$ cat src/rtl/pq_pkg.sv
// Shared sizing, key type and per-cell next-state selector for the shift-array priority queue.
package pq_pkg;
  localparam int unsigned DEPTH = 8;
  localparam int unsigned DW    = 16;
  localparam int unsigned CW    = $clog2(DEPTH + 1);

  typedef logic [DW-1:0] key_t;

  typedef enum logic [1:0] {
    SEL_HOLD,
    SEL_DIN,
    SEL_LOWER,
    SEL_UPPER
  } cell_sel_e;
endpackage

$ cat src/rtl/pq_cell.sv
// One queue slot: a valid bit and a key, with a local compare against din and a
// four-way next-state select (hold / load din / take lower / take upper neighbour).
module pq_cell #(
  parameter int unsigned DW    = pq_pkg::DW,
  parameter bit          FIRST = 1'b0
) (
  input  logic          clk,
  input  logic          rst,
  input  logic [DW-1:0] din_i,
  input  logic          enq_i,
  input  logic          deq_i,
  input  logic          hit_lo_i,
  input  logic          hit_hi_i,
  input  logic          lo_valid_i,
  input  logic [DW-1:0] lo_key_i,
  input  logic          hi_valid_i,
  input  logic [DW-1:0] hi_key_i,
  output logic          hit_o,
  output logic          valid_o,
  output logic [DW-1:0] key_o
);
  import pq_pkg::*;

  logic          valid_q, valid_d;
  logic [DW-1:0] key_q, key_d;
  cell_sel_e     sel;

  // Hits form a thermometer (0..0 1..1) across the sorted array, so the insert slot
  // is just the 0->1 edge seen by each cell against its neighbours. On a combined
  // dequeue+enqueue the array is viewed pre-shifted down, hence the use of hit_hi_i.
  always_comb begin
    hit_o = !valid_q || (din_i < key_q);
    sel   = SEL_HOLD;
    if (enq_i && !deq_i) begin
      if (hit_lo_i)   sel = SEL_LOWER;
      else if (hit_o) sel = SEL_DIN;
    end else if (deq_i && !enq_i) begin
      sel = SEL_UPPER;
    end else if (enq_i && deq_i) begin
      if (!hit_hi_i)            sel = SEL_UPPER;
      else if (FIRST || !hit_o) sel = SEL_DIN;
    end
  end

  always_comb begin
    valid_d = valid_q;
    key_d   = key_q;
    unique case (sel)
      SEL_DIN:   begin valid_d = 1'b1;       key_d = din_i;    end
      SEL_LOWER: begin valid_d = lo_valid_i; key_d = lo_key_i; end
      SEL_UPPER: begin valid_d = hi_valid_i; key_d = hi_key_i; end
      default:   ;
    endcase
  end

  always_ff @(posedge clk or posedge rst) begin
    if (rst) begin
      valid_q <= 1'b0;
      key_q   <= '0;
    end else begin
      valid_q <= valid_d;
      key_q   <= key_d;
    end
  end

  assign valid_o = valid_q;
  assign key_o   = key_q;
endmodule

$ cat src/rtl/pq_shift_array.sv
// Sorted shift-array priority queue: smallest key on dout, FIFO order among equal keys,
// single-cycle enqueue/dequeue/replace, sticky overflow and underflow flags.
module pq_shift_array #(
  parameter int unsigned DEPTH = pq_pkg::DEPTH,
  parameter int unsigned DW    = pq_pkg::DW
) (
  input  logic                         clk,
  input  logic                         rst,
  input  logic                         enq,
  input  logic                         deq,
  input  logic [DW-1:0]                din,
  output logic [DW-1:0]                dout,
  output logic                         empty,
  output logic                         full,
  output logic [$clog2(DEPTH+1)-1:0]   count,
  output logic                         ovf,
  output logic                         unf
);
  import pq_pkg::*;

  localparam int unsigned CNT_W = $clog2(DEPTH + 1);

  logic [CNT_W-1:0] count_q, count_d;
  logic             ovf_q, ovf_d, unf_q, unf_d;
  logic             do_enq, do_deq;

  logic [DEPTH-1:0] hit, valid;
  logic [DW-1:0]    key [DEPTH];
  logic [DEPTH+1:0] hit_x, valid_x;
  logic [DW-1:0]    key_x [DEPTH+2];

  // Padded neighbour views: below slot 0 never hits; above the top slot is an empty slot.
  assign hit_x   = {1'b1, hit, 1'b0};
  assign valid_x = {1'b0, valid, 1'b0};

  always_comb begin
    key_x[0]       = '0;
    key_x[DEPTH+1] = '0;
    for (int unsigned i = 0; i < DEPTH; i++) key_x[i+1] = key[i];
  end

  assign empty = (count_q == '0);
  assign full  = (count_q == CNT_W'(DEPTH));

  // Enqueue into a full queue is only legal when a dequeue frees slot 0 in the same cycle.
  assign do_deq = deq & ~empty;
  assign do_enq = enq & (~full | deq);

  always_comb begin
    count_d = count_q + CNT_W'(do_enq) - CNT_W'(do_deq);
    ovf_d   = ovf_q | (enq & ~deq & full);
    unf_d   = unf_q | (deq & empty);
  end

  for (genvar i = 0; i < DEPTH; i++) begin : g_cell
    pq_cell #(
      .DW   (DW),
      .FIRST(i == 0)
    ) u_cell (
      .clk       (clk),
      .rst       (rst),
      .din_i     (din),
      .enq_i     (do_enq),
      .deq_i     (do_deq),
      .hit_lo_i  (hit_x[i]),
      .hit_hi_i  (hit_x[i+2]),
      .lo_valid_i(valid_x[i]),
      .lo_key_i  (key_x[i]),
      .hi_valid_i(valid_x[i+2]),
      .hi_key_i  (key_x[i+2]),
      .hit_o     (hit[i]),
      .valid_o   (valid[i]),
      .key_o     (key[i])
    );
  end

  always_ff @(posedge clk or posedge rst) begin
    if (rst) begin
      count_q <= '0;
      ovf_q   <= 1'b0;
      unf_q   <= 1'b0;
    end else begin
      count_q <= count_d;
      ovf_q   <= ovf_d;
      unf_q   <= unf_d;
    end
  end

  assign dout  = valid[0] ? key[0] : '0;
  assign count = count_q;
  assign ovf   = ovf_q;
  assign unf   = unf_q;
endmodule

$ cat config.mk
export PLATFORM = asap7
export DESIGN_NAME = pq_shift_array
export DESIGN_NICKNAME = d
export VERILOG_FILES = /design/src/rtl/pq_pkg.sv /design/src/rtl/pq_cell.sv /design/src/rtl/pq_shift_array.sv
export SDC_FILE = /design/constraint.sdc
export NUM_CORES = 1
export LEC_CHECK = 0
export ABC_AREA = 0
export BUFFER_PORTS_ARGS = -buffer_cell BUFx4_ASAP7_75t_R
export CORE_MARGIN = 1
export CORE_UTILIZATION = 55
export CORNER = TC
export CTS_BUF_LIST = BUFx8_ASAP7_75t_R BUFx16f_ASAP7_75t_R
export CTS_CLUSTER_DIAMETER = 50
export DETAILED_ROUTE_END_ITERATION = 16
export PLACE_DENSITY = 0.74
export RECOVER_POWER = 25
export SYNTH_ARGS = -nofsm -noshare
export SYNTH_HDL_FRONTEND = slang
export SYNTH_SLANG_ARGS = --single-unit
$ cat constraint.sdc
# times in ps, capacitances in fF
create_clock -name clk -period 670 [get_ports clk]
set_input_delay 134 -clock clk [delete_from_list [all_inputs] [get_ports clk]]
set_output_delay 134 -clock clk [all_outputs]
set_load 2 [all_outputs]
After elaboration in Yosys (flattened, before gate mapping)
Cells that the tools add are included.

Add/sub/neg operators: 2. Magnitude comparators: 8. Equal/unequal tests: 25. Muxes and demuxes: 70. Bitwise logic cells: 11. Reduce and logical (&&, ||, !) cells: 30.

Operator list (count): $pmux W16 S3 (8); $lt A16 B16 Y1 (8); $mux W2 (38); $eq A2 B2 Y1 const B (16); $pmux W1 S3 (8); $reduce_bool A3 Y1 (8); $eq A2 B1 Y1 const B (8); $mux W16 (1); $mux W1 (15); $logic_not A1 Y1 (10); $logic_or A1 B1 Y1 (8); $and A1 B1 Y1 (5); $add A4 B1 Y4 (1); $eq A4 B4 Y1 const B (1); $logic_not A4 Y1 (1); $sub A4 B1 Y4 (1); $logic_and A1 B1 Y1 (3); $not A1 Y1 (3); $or A1 B1 Y1 (3).

Flip-flop bits (word level): 142. Input bits: 20. Output and inout port bits: 24. Word-level logic and storage cells: 165.

Logic depth before layout (Yosys ltp)
Gate-level depths: netlist (run 1).

Depth after elaboration: 10. Depth in mapped cells: 12. Depth with buffers taken out: 8.

Modules after synthesis
A second synthesis (run 1) with hierarchy kept.

Cells, all modules: 1366. Area total of the unflattened synthesis: 185.253 um^2.

By module, submodules not included: pq_cell at g_cell[1].u_cell ... (times used 7, cells each 158, area each 21.695 um^2, seq. area each 6.444 um^2); pq_cell at g_cell[0].u_cell (times used 1, cells each 198, area each 25.705 um^2, seq. area each 6.444 um^2); pq_shift_array (times used 1, cells each 62, area each 7.684 um^2, seq. area each 2.274 um^2).

Least setup slack after synthesis (run 1)
OpenSTA, ideal clock, no wires.

Path type: input to register. Start: input din[13]. End: register g_cell[2].u_cell.key_q[6]. Setup time: 26.2 ps. Arrival time: 438.9 ps. Data required time: 643.8 ps. Setup slack: 204.9 ps. Stages on the path: 11. Buffers on the path: 3. Cells stage by stage: BUFx6f > BUFx12f > XOR2x1 > AND4x1 > AND4x1 > AOI211x1 > OR4x1 > AO22x2 > BUFx6f > OA211x2 > AOI21x1.

Cells in the longest elaborated chain, start to end: 9. Elaborated cells between the ends (all ways): 18. Those cells by class: order compare (3); eq/ne (3); mux (8); reduce/logical (4).

Ends and longest elaborated chain: from (decl) (line pq_shift_array.sv:11) `input logic [DW-1:0] din,`; $lt A16 B16 Y1 (line pq_cell.sv:32) `hit_o = !valid_q || (din_i < key_q);`; $logic_or A1 B1 Y1 (line pq_cell.sv:32); $mux W1 (line pq_cell.sv:41) `else if (FIRST || !hit_o) sel = SEL_DIN;`; $mux W2 (line pq_cell.sv:40) `if (!hit_hi_i) sel = SEL_UPPER;`; $mux W2 (line pq_cell.sv:39) `end else if (enq_i && deq_i) begin`; $mux W2 (line pq_cell.sv:37) `end else if (deq_i && !enq_i) begin`; $mux W2 (*) (line pq_cell.sv:34) `if (enq_i && !deq_i) begin`; $eq A2 B2 Y1 / $eq A2 B1 Y1 (equally long branches) (line pq_cell.sv:48) `unique case (sel)`; $pmux W16 S3 / $reduce_bool A3 Y1 (equally long branches); to (signal assigned) (line pq_cell.sv:62) `key_q <= key_d;`; to (decl) (line pq_cell.sv:25) `logic [DW-1:0] key_q, key_d;`.

Every way passes the cells marked *; elsewhere a longest branch is shown, timed or not. A chain may end at the register's enable or synchronous reset.

==> results of run 1 <==
-- worst register-to-register path, delay by kind of cell, from the launching register on --
| kind | cells | stage delay, ps |
|---|---|---|
| compound gates | 3 | 174 |
| flops | 1 | 85 |
| simple gates | 5 | 239 |
-- metrics by stage --
| step | hold slack [ps] | utilization (%) | area (um2) |
|---|---|---|---|
| 2_1_floorplan | 60.3 | - | 183 |
| 3_3_place_gp | 64.6 | 57.0 | 182 |
| 3_5_place_dp | 66.5 | 57.0 | 182 |
| 4_1_cts | 66.3 | 59.2 | 188 |
| 5_1_grt | 68.3 | 59.1 | 188 |
| 6_report | 64.9 | 59.1 | 188 |
-- cell families (layout without fill, tap and decap cells) --
kind of cell / count (synthesis) / after routing / share of synthesized area [%]
AO/OA/AOI/OAI: 544 / 544 / 38.4
AND/OR/NAND/NOR: 299 / 299 / 16.1
buffers and inverters: 217 / 191 / 8.79
flip-flops: 142 / 142 / 30.4
XOR/XNOR: 58 / 58 / 5.37
adder cells (fa/ha/maj): 11 / 11 / 0.857
other: 1 / 142 / 0.0247
-- area by class of cell --
class	count	area, um2	area share [%]
multi-input cells	912	107	57.1
inverters	101	4.43	2.35
well taps	132	3.85	2.04
clock buffers	19	5.66	3.00
flip-flops and latches	142	53.8	28.6
tie cells	142	6.21	3.30
repair buffers	58	5.82	3.09
clock inverters	13	1.09	0.581
-- cells in the mapped netlist (25+ instances only) --
library cell,instances
DFFASRHQNx1,142
OAI21x1,53
XOR2x2,37
BUFx2,61
AO22x1,27
OA21x2,80
OA22x2,74
AND2x2,39
AOI21x1,70
OR3x1,50
INVx1,100
AO21x1,68
BUFx3,25
NOR2x1,41
OR2x2,26
NAND2x1,66
OA211x2,67
-- where the power goes --
group	internal (mW)	switching [mW]	total [mW]	leakage, nW
Clock	0.187	0.125	0.312	10.2
Combinational	0.653	0.577	1.23	89.6
Sequential	0.462	0.234	0.696	26.0
-- state kept, by name, indices dropped and copies added (netlist names) --
| name | cells |
|---|---|
| g_cell.u_cell.key_o | 128 |
| g_cell.u_cell.valid_o | 8 |
| count | 4 |
| ovf | 1 |
| unf | 1 |
-- worst max path at each step --
stage                             from                                     end  slack (ps)  cells past startpoint
floorplan                          rst                      count[0]$_DFF_PP0_         152                      1
global placement               din[15]  g_cell[3].u_cell.key_o[15]$_DFFE_PP0P_         115                      9
detailed placement             din[15]  g_cell[3].u_cell.key_o[12]$_DFFE_PP0P_         113                      9
CTS                 count[1]$_DFF_PP0_   g_cell[4].u_cell.key_o[0]$_DFFE_PP0P_         164                      8
global route                       rst   g_cell[3].u_cell.key_o[0]$_DFFE_PP0P_          96                      3
finish                             rst   g_cell[4].u_cell.key_o[7]$_DFFE_PP0P_         131                      3
-- layer usage --
layer  global-route usage (%)  share of wire, %  vias up
M6                          0             0.097        0
M1                          -                 -     4723
M4                       2.40                11       58
M2                       30.8                36     7807
M7                          0                 0        -
M5                       2.11               1.5        3
M3                       26.3                52      961
==> impl_metrics.py, run 1 <==
metrics = {
    "sta": {
        "relSlewSlack_pct": -148,
        "report.final.slew_viol_count": 89,
        "finalClockSkew_ps": 8.47,
        "hold_violations": 0,
        "worstMarginPinSlew_ps": 795,
        "max_freq_mhz": 1850,
        "finalSetupViolations": 0,
        "finalCritPeriodShare_pct": 80.5,
        "setup_ws_ps": 131,
        "layout_min_cycle_time_ps": 539,
        "finalSetupTns_ps": 0,
        "rsz0062_at_grt": "false",
    },
    "synthesis": {
        "ys_seq_area_share_pct": 30.4,
        "synth-async-reset-ratio_pct": 100,
        "yosys_warnings": 1,
        "yosys_register_bits": 142,
        "synth_area_leader_cell": "DFFASRHQNx1",
        "synth_cell_type_count": 54,
        "synthFlopType": "DFFASRHQNx1",
        "avgSynthCellArea_um2": 0.139,
        "synthTopCellsByArea": "DFFASRHQNx1 (30%), OA22x2 (6.1%), AOI21x1 (4.6%)",
        "netlist_instances": 1272,
        "synth_area_um2": 177,
        "yosysTopAreaCellShare_pct": 30.4,
    },
    "route": {
        "wl_m4_um": 451,
        "wl_um": 4110,
        "final_antenna_net_count": 0,
        "wl_m2_um": 1470,
        "drt_iter0_markers": 358,
        "vias": 13600,
        "firstDrtPassIters": 4,
        "route.m3.wl_um": 2120,
        "vias_per_cell": 8.92,
        "remaining_drc_errors": 0,
        "wl_per_cell_um": 2.70,
    },
    "clocking": {
        "h-tree-depth": 4,
        "clk_latency_ps": 82,
        "numCtsBuffers": 17,
        "clk_pin_slew_ps": 13,
        "cts_resized": 0,
        "cts_hold_repair.buffers": 0,
        "post-cts-setup-buffers": 0,
        "cts_root_buf": "BUFx8",
        "clk_path_buf_depth": 2,
        "cts_tree": "built",
        "cts_sinks": 142,
    },
    "floorplan": {
        "ios": 44,
        "die_y_um": 19.9,
        "core-area_um2": 319,
        "dieArea_um2": 397,
        "start_util_pct": 55.5,
        "row_count": 66,
        "die_w_um": 19.9,
    },
    "placement": {
        "dp_cells": 1487,
        "hpwl_um": 2900,
        "gp_congestion": 0.582,
        "portBuffers": 43,
        "preCtsSetupSlack_ps": 113,
    },
    "final_layout": {
        "final_layout_size_suffix_gt1_share_pct": 35.0,
        "final_cells": 1519,
        "area_growth_pct": 6.48,
        "final_cell_mix": "DFFASRHQNx1 (142), TIEHIx1 (142), INVx1 (100), OA21x2 (80), OA22x2 (74)",
        "fillers": 1675,
        "nets": 1395,
        "diodes": 0,
    },
    "global_routing": {
        "grtUsageTotal_pct": 12.7,
        "gr-total-overflow": 0,
        "grt_pass1_wl_um": 6350,
        "first_global_vias": 11600,
        "grt_max_degree": 89,
    },
    "worst_setup_path": {
        "max_stage_delay_ps": 315,
        "cp_slowest_cell": "INVx1",
        "crit_required_ps": 763,
        "path_cells": "BUFx4 -> INVx1 -> BUFx6f",
        "cp.arrival_ps": 632,
        "cp_top_family": "buffers and inverters",
        "reg2reg_depth": 8,
        "endpoint_kind": "async pin",
        "cp-start-kind": "input pin",
        "critical_path_class": "in -> async",
        "reg2reg_slack_ps": 151,
        "reg2reg_to": "g_cell[4].u_cell.key_o[2]$_DFFE_PP0P_",
        "crit_buf_inv": 3,
        "cp_max_fo": 88,
        "r2r-start": "count[1]$_DFF_PP0_",
    },
    "pwr": {
        "total_power_mw": 2.24,
        "p_leak_nw": 126,
        "ir_drop_v": 0.00401,
        "cellPowerDensity_nw_per_um2": 11900,
    },
    "min_path": {
        "hold_class": "reg -> reg",
        "holdPathStages": 1,
        "min_from": "g_cell[6].u_cell.valid_o$_DFFE_PP0P_",
        "whs_endpoint": "g_cell[6].u_cell.valid_o$_DFFE_PP0P_",
    },
    "outcome": {
        "outcome": "finished, violations left",
        "violations": "max-capacitance violations, max-slew violations",
    },
    "flow_run": {
        "cap_violations": 1,
    },
}
Power figures use the tool's default switching activity.
==> run 2: changes to the inputs <==
--- a/config.mk
+++ b/config.mk
@@ -5,7 +5,7 @@
 export SDC_FILE = /design/constraint.sdc
 export NUM_CORES = 1
 export LEC_CHECK = 0
-export ABC_AREA = 0
+export ABC_AREA = 1
 export BUFFER_PORTS_ARGS = -buffer_cell BUFx4_ASAP7_75t_R
 export CORE_MARGIN = 1
 export CORE_UTILIZATION = 55
==> constraint.sdc (replaced) <==
# times in ps, capacitances in fF
create_clock -name clk -period 530 [get_ports clk]
set_input_delay 106 -clock clk [delete_from_list [all_inputs] [get_ports clk]]
set_output_delay 106 -clock clk [all_outputs]
set_load 2 [all_outputs]
==> run 2 against run 1 <==
  * Routed wire length grew 19%
  * Largest power group unchanged
  * Critical endpoint is now g_cell[1].u_cell.key_o[6]$_DFFE_PP0P_
  * Sequential cell count is the same
  * Cell count grew 44%
  * Sequential power grew 17%
  * The flow now finishes without violations
==> impl_metrics.py, run 2 <==
metrics = {
    "global_routing": {
        "grtUsagem4_pct": 2.13,
        "grtUsageTotal_pct": 11.8,
        "grt.busiest_layer": "M2",
        "gr-total-overflow": 0,
        "m3_usage_pct": 24.8,
        "grt_use_m2_pct": 28.6,
        "first_global_vias": 15000,
        "grt_pass1_wl_um": 7780,
        "grt_max_degree": 86,
    },
    "clocking": {
        "cts_resized": 0,
        "cts_sinks": 142,
        "h-tree-depth": 4,
        "cts_tree": "built",
        "numCtsBuffers": 17,
        "clk_pin_slew_ps": 13,
        "clk_path_buf_depth": 2,
        "clk_latency_ps": 81,
        "cts_root_buf": "BUFx8",
        "cts_hold_repair.buffers": 0,
        "post-cts-setup-buffers": 0,
    },
    "route": {
        "wl_per_cell_um": 2.23,
        "vias_per_cell": 7.46,
        "drt_iter0_markers": 240,
        "remaining_drc_errors": 0,
        "vias": 16300,
        "wl_um": 4890,
        "firstDrtPassIters": 4,
        "final_antenna_net_count": 0,
    },
    "pwr": {
        "clockPowerShare_pct": 11.5,
        "internal_power_mw": 1.59,
        "p_sw_share_pct": 52.3,
        "seqPwrFrac_pct": 24.5,
        "ir_drop_v": 0.00509,
        "total_power_mw": 3.33,
        "cellPowerDensity_nw_per_um2": 13400,
        "p_leak_nw": 163,
        "p_sw_mw": 1.74,
        "combPwrFrac_pct": 63.9,
    },
    "sta": {
        "worstMarginPinSlew_ps": 263,
        "finalSetupViolations": 0,
        "relSlewSlack_pct": 17.7,
        "max_freq_mhz": 2160,
        "rsz0062_at_grt": "false",
        "finalCritPeriodShare_pct": 87.2,
        "report.final.slew_viol_count": 0,
        "finalSetupTns_ps": 0,
        "finalClockSkew_ps": 6.89,
        "hold_violations": 0,
        "fin_hold_ws_ps": 54.2,
        "layout_min_cycle_time_ps": 462,
    },
    "synthesis": {
        "synthXorXnorAreaFrac_pct": 7.44,
        "yosysMostFrequentCell": "NAND2x1",
        "synth_comb_area_leader": "simple AND/OR/NAND/NOR gates",
        "yosysTopAreaCellShare_pct": 22.8,
        "synthFlopType": "DFFASRHQNx1",
        "synth-adder-area-share_pct": 0.198,
        "synth_compound_area_share_pct": 23.7,
        "synth-async-reset-ratio_pct": 100,
        "avgSynthCellArea_um2": 0.124,
        "synthTopCellsByArea": "DFFASRHQNx1 (23%), NAND2x1 (12%), OAI21x1 (11%)",
        "netlist_instances": 1898,
        "synth_area_um2": 236,
        "synth_area_leader_cell": "DFFASRHQNx1",
        "yosys_register_bits": 142,
        "yosys_warnings": 1,
        "synth_cell_type_count": 37,
        "synthTopCellsByCount": "NAND2x1 (320), NOR2x1 (257), OAI21x1 (231)",
        "ys_seq_area_share_pct": 22.8,
        "yosys.area_share.simple_pct": 35.4,
    },
    "worst_setup_path": {
        "cp.arrival_ps": 521,
        "cp_max_fo": 17,
        "r2r-start": "count[1]$_DFF_PP0_",
        "crit_required_ps": 589,
        "reg2reg_to": "g_cell[1].u_cell.key_o[6]$_DFFE_PP0P_",
        "reg2reg_depth": 13,
        "critical_path_class": "reg -> reg",
        "crit_end": "g_cell[1].u_cell.key_o[6]$_DFFE_PP0P_",
        "cp-start-kind": "register",
        "cp-startpoint": "count[1]$_DFF_PP0_",
        "endpoint_kind": "register",
        "reg2reg_slack_ps": 68,
    },
    "final_layout": {
        "final_layout_size_suffix_gt1_share_pct": 17.0,
        "final_cell_mix": "NAND2x1 (320), NOR2x1 (257), OAI21x1 (231), INVx1 (213), AOI21x1 (186)",
        "diodes": 0,
        "area_growth_pct": 5.69,
        "layout_commonest_cell": "NAND2x1",
        "utilization_pct": 58.8,
        "nets": 2047,
        "largest_reg_flops": 128,
    },
    "floorplan": {
        "die_w_um": 22.7,
        "die_y_um": 22.7,
        "core-area_um2": 423,
        "row_count": 76,
        "ios": 44,
        "dieArea_um2": 515,
        "start_util_pct": 55.7,
    },
    "placement": {
        "hpwl_um": 3820,
        "portBuffers": 43,
        "gp_congestion": 0.591,
    },
    "min_path": {
        "hold_class": "in -> reg",
    },
    "outcome": {
        "outcome": "completed",
    },
    "flow_run": {
        "cap_violations": 0,
    },
}
run 2: changes by cell type after synthesis, sizes merged, moves of 67 or more:
| cell | before | now |
|---|---|---|
| NAND2 | 70 | 358 |
| NOR2 | 42 | 262 |
| OAI21 | 53 | 231 |
| INV | 101 | 222 |
| AOI21 | 70 | 186 |
| NAND3 | 6 | 105 |
| OA21 | 80 | 2 |
| OA22 | 74 | 1 |
| OA211 | 67 | 0 |
run 2: area by class of cell:
class                           count  area [um2]
Timing Repair Buffer              112        10.9
Clock inverter                     15        1.20
Tap cell                          152        4.43
Multi-Input combinational cell   1389         157
Fill cell                        2227         174
Inverter                          222        9.97
Tie cell                          142        6.21
Clock buffer                       17        5.31
Sequential cell                   142        53.8
run 2: metal layers:
layer / wire [um] / share of wire, %
M2: 1840 / 38
M3: 2520 / 52
M4: 461 / 9.4
M5: 63 / 1.3
M6: 0 / 0
M7: 0 / 0
run 2: through the flow:
step           setup slack, ps  cell area, um2  instances
6_report                  68.0             249       2191
3_5_place_dp              29.6             243       2159
3_3_place_gp              33.9             243       2159
2_1_floorplan             39.9             242       2039
5_1_grt                   60.5             249       2191
4_1_cts                   75.7             249       2191
run 2: how the worst min path moves through the flow:
stage | from | to | cells past startpoint
6_report | deq | unf$_DFF_PP0_ | 2
5_1_grt | deq | unf$_DFF_PP0_ | 2
4_1_cts | deq | unf$_DFF_PP0_ | 2
3_5_place_dp | ovf$_DFF_PP0_ | ovf$_DFF_PP0_ | 2
3_3_place_gp | ovf$_DFF_PP0_ | ovf$_DFF_PP0_ | 2
2_1_floorplan | g_cell[7].u_cell.valid_o$_DFFE_PP0P_ | g_cell[7].u_cell.valid_o$_DFFE_PP0P_ | 1
run 2: worst max-delay path, cell delays in order, from the launching register on:
cell	delay, ps
DFFASRHQNx1	77
AND3x2	34
AND2x4	21
NOR2x1	15
BUFx3	33
AND2x4	37
INVx5	15
NAND2x2	30
AOI21x1	22
OR2x2	47
NAND2x2	22
BUFx6f	34
NAND2x2	18
NAND2x2	12
run 2: kinds of logic after synthesis:
| family | after synthesis |
|---|---|
| xor+xnor | 109 |
| other cells | 1 |
| simple gates | 805 |
| flops | 142 |
| compound gates | 472 |
| fa+ha+maj | 3 |
| buf+inv | 366 |
run 2: power by group through the flow:
stage | registers (mW) | logic [mW] | clock network (mW)
finish | 0.817 | 2.13 | 0.384
global route | 0.833 | 2.22 | 0.398
CTS | 0.816 | 2.12 | 0.387
detailed placement | 0.822 | 2.12 | 0
global placement | 0.818 | 2.09 | 0
floorplan | 0.729 | 1.99 | 0
==> run 3: changes to the inputs <==
--- a/config.mk
+++ b/config.mk
@@ -6,7 +6,7 @@
 export NUM_CORES = 1
 export LEC_CHECK = 0
 export ABC_AREA = 1
-export BUFFER_PORTS_ARGS = -buffer_cell BUFx4_ASAP7_75t_R
+export BUFFER_PORTS_ARGS = -buffer_cell BUFx2_ASAP7_75t_R
 export CORE_MARGIN = 1
 export CORE_UTILIZATION = 55
 export CORNER = TC
==> run 3 against run 2 <==
  * Global-route usage decreased by 0.18 points
  * The run now ends with max-capacitance violations, max-slew violations unresolved
  * Clock skew increased by 0.72 ps
  * Via count is 0.13% lower
  * Worst setup slack got worse by 6.1 ps
  * Non-clock buffer count rose by 16
  * Clock power is essentially flat
  * Sequential cell count unchanged
  * Fmax down 1.3%
==> impl_metrics.py, run 3 (synthesis gave the netlist of run 2 again) <==
metrics = {
    "outcome": {
        "outcome": "finished, violations left",
        "violations": "max-capacitance violations, max-slew violations",
    },
    "sta": {
        "worstMarginPinSlew_ps": 658,
        "layout_min_cycle_time_ps": 468,
        "rsz0062_at_grt": "false",
        "relSlewSlack_pct": -106,
        "hold_violations": 0,
        "report.final.slew_viol_count": 71,
        "finalClockSkew_ps": 7.60,
        "finalCritPeriodShare_pct": 88.3,
        "finalSetupViolations": 0,
        "max_freq_mhz": 2140,
        "finalSetupTns_ps": 0,
    },
    "global_routing": {
        "grt_pass1_wl_um": 7690,
        "gr-total-overflow": 0,
        "grtUsageTotal_pct": 11.6,
        "first_global_vias": 15100,
        "grt_max_degree": 71,
    },
    "clocking": {
        "cts_hold_repair.buffers": 0,
        "cts_resized": 0,
        "cts_root_buf": "BUFx8",
        "numCtsBuffers": 17,
        "clk_latency_ps": 81,
        "clk_path_buf_depth": 2,
        "post-cts-setup-buffers": 0,
        "cts_sinks": 142,
        "cts_tree": "built",
        "clk_pin_slew_ps": 13,
        "h-tree-depth": 4,
    },
    "worst_setup_path": {
        "cp.arrival_ps": 523,
        "max_stage_delay_ps": 93,
        "cp-start-kind": "register",
        "path_cells": "AND3x2 -> AND2x4 -> NOR2x1 -> OR3x1 -> BUFx3 -> OR3x1 -> AOI21x1 -> NOR2x1 -> OAI21x1",
        "reg2reg_depth": 9,
        "crit_buf_inv": 1,
        "cp_slowest_cell": "OR3x1",
        "crit_cells": 9,
        "cp_top_family": "simple AND/OR/NAND/NOR gates",
        "crit_required_ps": 585,
        "cp_max_fo": 16,
        "critical_path_class": "reg -> reg",
        "endpoint_kind": "register",
    },
    "floorplan": {
        "die_w_um": 22.7,
        "row_count": 76,
        "dieArea_um2": 515,
        "core-area_um2": 423,
        "die_y_um": 22.7,
        "ios": 44,
        "start_util_pct": 55.7,
    },
    "route": {
        "wl_um": 4800,
        "wl_per_cell_um": 2.18,
        "drt_iter0_markers": 213,
        "remaining_drc_errors": 0,
        "vias_per_cell": 7.40,
        "vias": 16300,
        "firstDrtPassIters": 4,
        "final_antenna_net_count": 0,
    },
    "final_layout": {
        "final_layout_size_suffix_gt1_share_pct": 17.6,
        "nets": 2063,
        "final_cell_mix": "NAND2x1 (320), NOR2x1 (257), OAI21x1 (231), INVx1 (213), AOI21x1 (186)",
        "diodes": 0,
        "area_growth_pct": 6.14,
        "layout_commonest_cell": "NAND2x1",
        "largest_reg_flops": 128,
    },
    "flow_run": {
        "cap_violations": 1,
    },
    "min_path": {
        "holdPathStages": 2,
        "hold_class": "in -> reg",
    },
    "pwr": {
        "ir_drop_v": 0.00483,
        "cellPowerDensity_nw_per_um2": 13200,
        "p_leak_nw": 164,
        "total_power_mw": 3.31,
    },
    "placement": {
        "portBuffers": 43,
        "hpwl_um": 3810,
        "gp_congestion": 0.597,
    },
}
==> run 3: worst paths after layout <==
check / start / endpoint / slack (ps)
setup / recovery: count[1]$_DFF_PP0_ / g_cell[2].u_cell.key_o[6]$_DFFE_PP0P_ / 62
hold / removal: deq / unf$_DFF_PP0_ / 48
setup reg to reg: count[1]$_DFF_PP0_ / g_cell[2].u_cell.key_o[6]$_DFFE_PP0P_ / 62
hold reg to reg: ovf$_DFF_PP0_ / ovf$_DFF_PP0_ / 68
max in group asynchronous: rst / g_cell[6].u_cell.key_o[5]$_DFFE_PP0P_ / 85
min in group asynchronous: rst / g_cell[0].u_cell.key_o[0]$_DFFE_PP0P_ / 204
==> run 3: power by group <==
group	internal (mW)	leakage (nW)	switching (mW)
sequential	0.553	24.7	0.265
combinational	0.793	130	1.31
clock	0.233	9.77	0.153
==> run 3: metal layers <==
layer	part of all wire [%]	global-route usage (%)	wire (um)	vias up
M4	9.2	1.61	442	64
M2	37	28.1	1790	9183
M3	52	24.7	2500	931
M7	0	0	0	-
M6	0	0	0	0
M1	-	-	-	6144
M5	1.4	1.77	66	0
==> run 3: per-stage QoR <==
stage                     std cells  utilization (%)  cell area, um2  worst slack (ps)  hold slack (ps)
after floorplan                2039                -             242              39.9             64.1
after global placement         2175             57.6             244              26.6             67.7
after detailed placement       2175             57.6             244              19.1             68.2
after CTS                      2206             59.1             250              69.7             44.5
after global routing           2206             59.1             250              52.2             45.5
final                          2206             59.1             250              61.9             48.3
==> run 3: area by class of cell <==
| type | instances | area (um2) |
|---|---|---|
| repair buffers | 128 | 12.1 |
| well taps | 152 | 4.43 |
| multi-input cells | 1389 | 157 |
| clock buffers | 19 | 5.66 |
| flip-flops and latches | 142 | 53.8 |
| clock inverters | 12 | 0.846 |
| inverters | 222 | 9.93 |
| fillers | 2227 | 173 |
| tie cells | 142 | 6.21 |
